==> config.mk <==
export PLATFORM = ihp-sg13g2
export DESIGN_NAME = per2bpm
export DESIGN_NICKNAME = d
export VERILOG_FILES = /design/src/rtl/tap_tempo_pkg.sv /design/src/rtl/seq_udiv.sv /design/src/rtl/per2bpm.sv
export SDC_FILE = /design/constraint.sdc
export NUM_CORES = 1
export LEC_CHECK = 0
export BUFFER_PORTS_ARGS = -buffer_cell sg13g2_buf_2
export CAP_MARGIN = 20
export CORE_ASPECT_RATIO = 0.7
export CORE_MARGIN = 20
export CORE_UTILIZATION = 45
export CTS_CLUSTER_SIZE = 4
export DETAILED_ROUTE_END_ITERATION = 10
export PLACE_DENSITY_LB_ADDON = 0.3
export SYNTH_ARGS = -nofsm -noshare
export SYNTH_HDL_FRONTEND = slang
export SYNTH_SLANG_ARGS = --single-unit
==> constraint.sdc <==
create_clock -name clk_i -period 1.9 [get_ports clk_i]
set_input_delay 0.38 -clock clk_i [delete_from_list [all_inputs] [get_ports clk_i]]
set_output_delay 0.38 -clock clk_i [all_outputs]
set_load 0.05 [all_outputs]
==> src/rtl/tap_tempo_pkg.sv <==
// Shared constants and divider state encoding for the tap-tempo datapath.
package tap_tempo_pkg;

  localparam int PER_WIDTH = 24;
  localparam int BPM_WIDTH = 8;
  localparam int DIVIDEND  = 60000;
  localparam int BPM_MAX   = 250;
  localparam int QW        = $clog2(DIVIDEND + 1);

  typedef enum logic [1:0] {
    IDLE,
    DIV,
    DONE
  } div_state_e;

endpackage

==> src/rtl/seq_udiv.sv <==
// Generic unsigned restoring divider: one quotient bit per clock, DVD_W steps,
// done_o high for the single cycle after the last step.
module seq_udiv
  import tap_tempo_pkg::*;
#(
  parameter int DVD_W = 16,
  parameter int DVS_W = 24
) (
  input  logic             clk_i,
  input  logic             rst_i,
  input  logic             start_i,
  input  logic [DVD_W-1:0] dividend_i,
  input  logic [DVS_W-1:0] divisor_i,
  output logic             busy_o,
  output logic             done_o,
  output logic [DVD_W-1:0] quotient_o
);

  localparam int CW = (DVD_W > 1) ? $clog2(DVD_W) : 1;

  div_state_e       state_q, state_d;
  logic [DVD_W-1:0] dvd_q, dvd_d;
  logic [DVS_W-1:0] dvs_q, dvs_d;
  logic [DVS_W-1:0] rem_q, rem_d;
  logic [DVD_W-1:0] quo_q, quo_d;
  logic [CW-1:0]    cnt_q, cnt_d;

  // Partial remainder after shifting in the next dividend bit; it is always
  // below 2*divisor, so the stored remainder never needs the extra top bit.
  logic [DVS_W:0]   rem_shift;
  logic [DVS_W-1:0] rem_sub;
  logic             qbit;

  assign rem_shift = {rem_q, dvd_q[DVD_W-1]};
  assign qbit      = (rem_shift >= {1'b0, dvs_q});
  assign rem_sub   = rem_shift[DVS_W-1:0] - dvs_q;

  // NOTE: every next-state signal takes its hold value first so no path through
  // the case statement can leave it unassigned and infer a latch.
  always_comb begin
    state_d = state_q;
    dvd_d   = dvd_q;
    dvs_d   = dvs_q;
    rem_d   = rem_q;
    quo_d   = quo_q;
    cnt_d   = cnt_q;
    unique case (state_q)
      IDLE: begin
        if (start_i) begin
          dvd_d   = dividend_i;
          dvs_d   = divisor_i;
          rem_d   = '0;
          quo_d   = '0;
          cnt_d   = CW'(DVD_W - 1);
          state_d = DIV;
        end
      end
      DIV: begin
        rem_d = qbit ? rem_sub : rem_shift[DVS_W-1:0];
        dvd_d = {dvd_q[DVD_W-2:0], 1'b0};
        quo_d = {quo_q[DVD_W-2:0], qbit};
        cnt_d = cnt_q - CW'(1);
        if (cnt_q == '0) state_d = DONE;
      end
      DONE:    state_d = IDLE;
      default: state_d = IDLE;
    endcase
  end

  // NOTE: state updates use non-blocking assignments so every register samples
  // pre-edge values; the datapath is cleared on reset so an aborted division
  // leaves nothing behind.
  always_ff @(posedge clk_i) begin
    if (rst_i) begin
      state_q <= IDLE;
      dvd_q   <= '0;
      dvs_q   <= '0;
      rem_q   <= '0;
      quo_q   <= '0;
      cnt_q   <= '0;
    end else begin
      state_q <= state_d;
      dvd_q   <= dvd_d;
      dvs_q   <= dvs_d;
      rem_q   <= rem_d;
      quo_q   <= quo_d;
      cnt_q   <= cnt_d;
    end
  end

  assign busy_o     = (state_q != IDLE);
  assign done_o     = (state_q == DONE);
  assign quotient_o = quo_q;

endmodule

==> src/rtl/per2bpm.sv <==
// Tap period (ms) to tempo (BPM): DIVIDEND / period through a sequential
// divider, saturated to BPM_MAX and held until the next result.
module per2bpm #(
  parameter int PER_WIDTH = tap_tempo_pkg::PER_WIDTH,
  parameter int BPM_WIDTH = tap_tempo_pkg::BPM_WIDTH,
  parameter int DIVIDEND  = tap_tempo_pkg::DIVIDEND,
  parameter int BPM_MAX   = tap_tempo_pkg::BPM_MAX,
  parameter int QW        = $clog2(DIVIDEND + 1)
) (
  input  logic                 clk_i,
  input  logic                 rst_i,
  input  logic [PER_WIDTH-1:0] btn_per_i,
  input  logic                 btn_per_valid,
  output logic [BPM_WIDTH-1:0] bpm_o,
  output logic                 bpm_valid
);

  logic                 div_busy;
  logic                 div_done;
  logic [QW-1:0]        quotient;
  logic [BPM_WIDTH-1:0] bpm_q, bpm_d;
  logic                 bpm_valid_q, bpm_valid_d;

  // Strobes arriving while a division is in flight are dropped, not queued.
  seq_udiv #(
    .DVD_W(QW),
    .DVS_W(PER_WIDTH)
  ) u_div (
    .clk_i      (clk_i),
    .rst_i      (rst_i),
    .start_i    (btn_per_valid & ~div_busy),
    .dividend_i (QW'(DIVIDEND)),
    .divisor_i  (btn_per_i),
    .busy_o     (div_busy),
    .done_o     (div_done),
    .quotient_o (quotient)
  );

  always_comb begin
    bpm_d       = bpm_q;
    bpm_valid_d = 1'b0;
    if (div_done) begin
      bpm_d       = (quotient > QW'(BPM_MAX)) ? BPM_WIDTH'(BPM_MAX)
                                              : quotient[BPM_WIDTH-1:0];
      bpm_valid_d = 1'b1;
    end
  end

  always_ff @(posedge clk_i) begin
    if (rst_i) begin
      bpm_q       <= '0;
      bpm_valid_q <= 1'b0;
    end else begin
      bpm_q       <= bpm_d;
      bpm_valid_q <= bpm_valid_d;
    end
  end

  assign bpm_o     = bpm_q;
  assign bpm_valid = bpm_valid_q;

endmodule

**Yosys cells after proc, flatten, opt, wreduce, memory -nomap -nowiden**

Cells that the tools add are included.

- Logic and storage cells: 39
- Register bits: 95
- Input bits: 27

- Equality and inequality tests: 4
- Order comparisons: 2
- Bitwise logic cells: 2
- Reductions and logical operators: 7
- $add $sub $neg: 2
- Multiplexer cells: 14

Operators by type and width:

| cell | count |
|---|---|
| 16-bit one-hot mux with 2 select lines | 2 |
| 24-bit 2-to-1 mux | 2 |
| 24-bit one-hot mux with 2 select lines | 1 |
| 16-bit 2-to-1 mux | 2 |
| 25-bit by 24-bit greater-or-equal comparator with 1-bit output | 1 |
| 24-bit subtractor | 1 |
| 16-bit by 8-bit > comparator with 1-bit output (second input constant) | 1 |
| 8-bit 2-to-1 mux | 1 |
| 4-bit one-hot mux with 2 select lines | 1 |
| 2-bit AND reduction | 3 |
| 4-bit zero test | 1 |
| 2-bit 2-to-1 mux | 2 |
| 4-bit 2-to-1 mux | 1 |
| 2-bit by 1-bit inequality test with 1-bit output (second input constant) | 2 |
| 2-bit one-hot mux with 2 select lines | 1 |
| 2-bit nonzero test | 2 |
| 4-bit by 1-bit subtractor with 4-bit output (second input constant) | 1 |
| 2-bit by 1-bit == test with 1-bit output (second input constant) | 1 |
| 2-bit == test (second input constant) | 1 |
| 2-bit zero test | 1 |
| 1-bit bitwise AND | 1 |
| 1-bit 2-to-1 mux | 1 |
| 1-bit NOT | 1 |

**Logic depth before layout (Yosys ltp)**

- Word-level depth: 5
- Depth in mapped cells: 14
- Mapped depth without buffers: 10

**Hierarchy**

From an unflattened synthesis, not the netlist that was laid out.

- Cells, all modules: 728
- Area total of the unflattened synthesis: 10642.4 µm²

Modules (own cells, without submodules):

| module | area an instance (µm²) | cells each | instances |
|---|---|---|---|
| seq_udiv | 9818.6 | 676 | 1 |
| per2bpm | 823.7 | 52 | 1 |

**Worst setup path after synthesis**

OpenSTA, ideal clock, no wires.

- Path kind: reg-to-reg
- From: register u_div.rem_q[15]
- To: register u_div.rem_q[20]
- Arrival: 1484 ps
- Path slack: 283 ps
- Stages on the path, launching flop included: 13
- Clock period less this slack: 1617 ps
- Cells stage by stage: dfrbpq_1 -> buf_8 -> nand2b_2 -> nand4_1 -> nor3_2 -> nand3_1 -> nor3_2 -> a21oi_2 -> a21o_1 -> buf_8 -> buf_16 -> a221oi_1 -> nand4_1

- Word-level cells in the longest chain between the ends: 3
- Elaborated cells between the ends (all ways): 4
- Classes of those cells: 1 x add/sub; 1 x order compare; 2 x mux

Ends and longest elaborated chain:

| what | line | RTL |
|---|---|---|
| start, declared | seq_udiv.sv:24 | `logic [DVS_W-1:0] rem_q, rem_d;` |
| start signal, assigned | seq_udiv.sv:85 | `rem_q <= rem_d;` |
| 24-bit subtractor / 25-bit by 24-bit greater-or-equal comparator with 1-bit output (equally long branches) | seq_udiv.sv:36, seq_udiv.sv:35 |  |
| 24-bit 2-to-1 mux * | seq_udiv.sv:59 | `rem_d = qbit ? rem_sub : rem_shift[DVS_W-1:0];` |
| 24-bit one-hot mux with 2 select lines * | seq_udiv.sv:47 | `unique case (state_q)` |

Mark *: on every way between the ends. The rest lies on a longest branch, timed or not.
A chain may end at the register's enable or synchronous reset.

**Worst setup path in the final report**

- From: register u_div.dvs_q[5]
- To: register u_div.rem_q[18]

- Word-level cells in the longest chain between the ends: 3
- Elaborated cells between the ends (all ways): 4
- Classes of those cells: 1 x add/sub; 1 x order compare; 2 x mux

Ends and longest elaborated chain:

| what | line | RTL |
|---|---|---|
| start, declared | seq_udiv.sv:23 | `logic [DVS_W-1:0] dvs_q, dvs_d;` |
| start signal, assigned | seq_udiv.sv:84 | `dvs_q <= dvs_d;` |
| 24-bit subtractor / 25-bit by 24-bit greater-or-equal comparator with 1-bit output (equally long branches) | seq_udiv.sv:36, seq_udiv.sv:35 |  |
| 24-bit 2-to-1 mux * | seq_udiv.sv:59 |  |
| 24-bit one-hot mux with 2 select lines * | seq_udiv.sv:47 |  |

Marks and branches as above.

==> results.md <==
- Status: finished with violations
- Failing checks: max-fanout violations
- Global-route wire length before repair: 28.8 mm
- Final instance area: 11,600 um^2
- Vias in the first global route: 4,776
- Synth-to-layout area growth: 17.6%
- Area share of the largest cell type after synthesis: 44.8%
- RSZ-0062 raised after global routing: true
- Comb pwr share: 19.0%
- Internal Power: 4450 uW
- CTS Buffer Depth: 2
- Final setup skew: 0.00811 ns
- Tap cells: 0
- Antenna cells: 0
- Hold Path End: u_div.state_q[0]$_SDFFE_PP0P_
- Critical path launch point: u_div.dvs_q[5]$_SDFFE_PP0P_
- Routed Antenna Nets: 0
- Largest family of logic cells by synthesized area: simple AND/OR/NAND/NOR gates
- Most common cell in the synthesized netlist: nand2_1
- Crit end category: flip-flop
- Cell area power density: 496 nW/um^2
- Starting density of the core: 46.2%
- Vias: 4,732
- Mux contribution to synthesized area: 0.369%
- Worst path most repeated cell: nand3_1
- Net Sw Power: 1290 uW
- Library cells used by synthesis: 35
- Final hold viol count: 0
- Setup violators final: 0
- Die X: 217 um
- Ys Warns: 1
- Compound-Gate Fraction of Synth Area: 16.9%
- Crit path max fanout: 5
- Hold path start: rst_i
- Clk sink count: 90
- Gr usage total: 6.90%
- Syn avg cell area: 14.8 um^2
- Clock latency at the later pin of the worst-skew pair: 0.30 ns
- Total Die Area: 35,500 um^2
- Detail Placement HPWL: 13.9 mm
- WP data required: 2.07 ns
- Clk slew on worst S/H paths: 0.03 ns
- Cts bufs inserted: 17
- Max stage delay on crit path: 0.23 ns
- Cell area after synthesis: 9840 um^2
- Worst reg2reg path startpoint: u_div.dvs_q[5]$_SDFFE_PP0P_
- First DRT Iteration DRCs: 219
- Drt total wl: 17.9 mm
- Cells taking the most area after synthesis: dfrbpq_1, nand2_1, a21oi_1
- Max-fanout violation count: 1
- Sequential Power Share: 48.6%
- Area after DPL: 10,600 um^2
- Critical path launch point type: flip-flop
- R2R depth: 11
- Clock power share: 32.4%
- Worst Tran Pin Value: 0.355 ns
- Max-cap violations: 0
- CTS tree: done
- VDD IR max: 0.0335 V
- R2r setup slk: 0.08 ns
- CTS HTree Levels: 4
- Net Sw Frac: 22.4%
- Slew HR: 85.9%
- Crit path arrival time: 1.99 ns
- FF+latch count, synth: 90
- DR WL/cell: 21.7 um
- Area share of and/or/nand/nor cells after synthesis: 24.2%
- DRC: 0
- Grt ovf: 0
- Root Driver: buf_8
- Final period utilization: 95.6%
- Cells after synthesis: 667
- Critical path class: flip-flop to flip-flop
- Max Slew Vio Count: 0
- Max Fclk: 0.551 GHz
- Synth Flop Type: dfrbpq_1
- Top post-synthesis cells by count: nand2_1, dfrbpq_1, a21oi_1
- Hold Crit Depth: 2
- Die height: 164 um
- XOR/XNOR share of the synthesized area: 4.87%
- Slowest-stage cell, CP: a221oi_1
- Most area-hungry cell type in the Yosys netlist: dfrbpq_1
- Via density: 5.73
- Pin count of the biggest net entering global routing: 17
- Leakage: 0.663 uW
- R2r endpoint: u_div.rem_q[18]$_SDFFE_PP0P_
- Total iterations of the first detailed-routing run: 5
- Final #Nets: 849
- Period minus WS final: 1.82 ns
- Cells along the critical path: nor2b_1 > nand3_1 > nand4_1 > o21ai_1 > buf_1 > a221oi_1 > nor2_1 > a22oi_1 > xor2_1 > a21o_1 > nand3_1
- IO Pins: 36
- Antenna violations before repair: 0
- Core Rows: 32
- RePlAce Congestion: 0.477
- Port Buffers: 35
- Final Core Density: 54.3%
- Core area: 21,300 um^2
- HP Class: primary input to flip-flop
- Filler Cells Inserted: 1,229
- Sequential element share of the synthesized area: 44.8%
- Fraction of layout cells with a size suffix above 1: 10.0%
-- sequential cells by signal, indices dropped and copies added, names as in the netlist --
name,cells
u_div.dvs_q,24
u_div.rem_q,24
u_div.quotient_o,16
u_div.dvd_q,11
bpm_o,8
u_div.cnt_q,4
u_div.state_q,2
bpm_valid,1
-- worst max-delay path by stage --
| stage | cells past startpoint | to | slack [ns] |
|---|---|---|---|
| 6_report | 11 | u_div.rem_q[18]$_SDFFE_PP0P_ | 0.08 |
| 5_1_grt | 11 | u_div.rem_q[18]$_SDFFE_PP0P_ | -0.08 |
| 4_1_cts | 11 | u_div.rem_q[20]$_SDFFE_PP0P_ | 0.0003 |
| 3_5_place_dp | 10 | u_div.rem_q[20]$_SDFFE_PP0P_ | 0.02 |
| 3_3_place_gp | 11 | u_div.rem_q[12]$_SDFFE_PP0P_ | 0.05 |
| 2_1_floorplan | 12 | u_div.rem_q[20]$_SDFFE_PP0P_ | 0.28 |
-- kinds of logic after synthesis --
group           count (synthesis)
compound gates                162
buf+inv                       102
mux                             2
xor+xnor                       33
simple gates                  277
other cells                     1
flops                          90
-- layout by cell type, fill, tap and decap left out, types with 8 or more instances in the layout --
| cell type | count |
|---|---|
| nor3_1 | 14 |
| a21o_1 | 12 |
| a22oi_1 | 28 |
| inv_1 | 61 |
| dfrbpq_1 | 83 |
| buf_16 | 16 |
| nand3b_1 | 8 |
| xnor2_1 | 24 |
| a21oi_1 | 57 |
| tiehi | 90 |
| nand2_1 | 101 |
| nor2b_1 | 21 |
| xor2_1 | 9 |
| nand2b_1 | 29 |
| buf_1 | 47 |
| nand4_1 | 9 |
| nand3_1 | 25 |
| nor2_1 | 41 |
| o21ai_1 | 47 |
| a221oi_1 | 15 |
| buf_2 | 39 |
-- timing repair --
action | CTS | global route
resized for setup | 0 | 11
setup endpoints to repair | 2 | 23
setup buffers | 3 | 10
hold buffers | 0 | 0
cloned | 0 | 0
pin swaps | 1 | 7
-- power groups by stage --
stage               Clock [uW]  Combinational, uW  Sequential (uW)
floorplan                    0                866             2780
global placement             0                964             2810
detailed placement           0                997             2810
CTS                       1890               1020             2790
global route              1960               1200             2800
finish                    1860               1090             2790
-- cell type report --
type / count / area (um^2) / share of cell area (%)
clock buffers: 17 / 749 / 6.48
clock inverters: 6 / 32.7 / 0.282
inverters: 56 / 307 / 2.65
multi-input cells: 474 / 4570 / 39.5
flip-flops and latches: 90 / 4420 / 38.2
tie cells: 90 / 653 / 5.65
repair buffers: 93 / 833 / 7.20
-- worst max-delay path, delay by kind of cell (launching register included) --
kind	cells	cell delay, ns
simple gates	5	0.54
compound gates	4	0.65
xor+xnor	1	0.15
buf+inv	1	0.17
flops	1	0.20
-- stage by stage --
stage,total power [uW],cells,hold slack (ns),worst slack (ns),setup TNS [ns]
2_1_floorplan,3650,756,0.264,0.283,0
3_3_place_gp,3770,791,0.277,0.0541,0
3_5_place_dp,3810,791,0.280,0.0165,0
4_1_cts,5700,817,0.228,0.000324,0
5_1_grt,5970,826,0.230,-0.0790,-0.150
6_report,5740,826,0.243,0.0839,0
-- routing by layer --
metal | track usage [%] | vias up | routed length, um
Metal5 | 0 | - | 0
Metal4 | 0.0385 | 0 | 418
Metal3 | 11.5 | 108 | 8360
Metal2 | 16.7 | 2092 | 9110
Metal1 | - | 2532 | -
(Power assumes the default switching activity.)
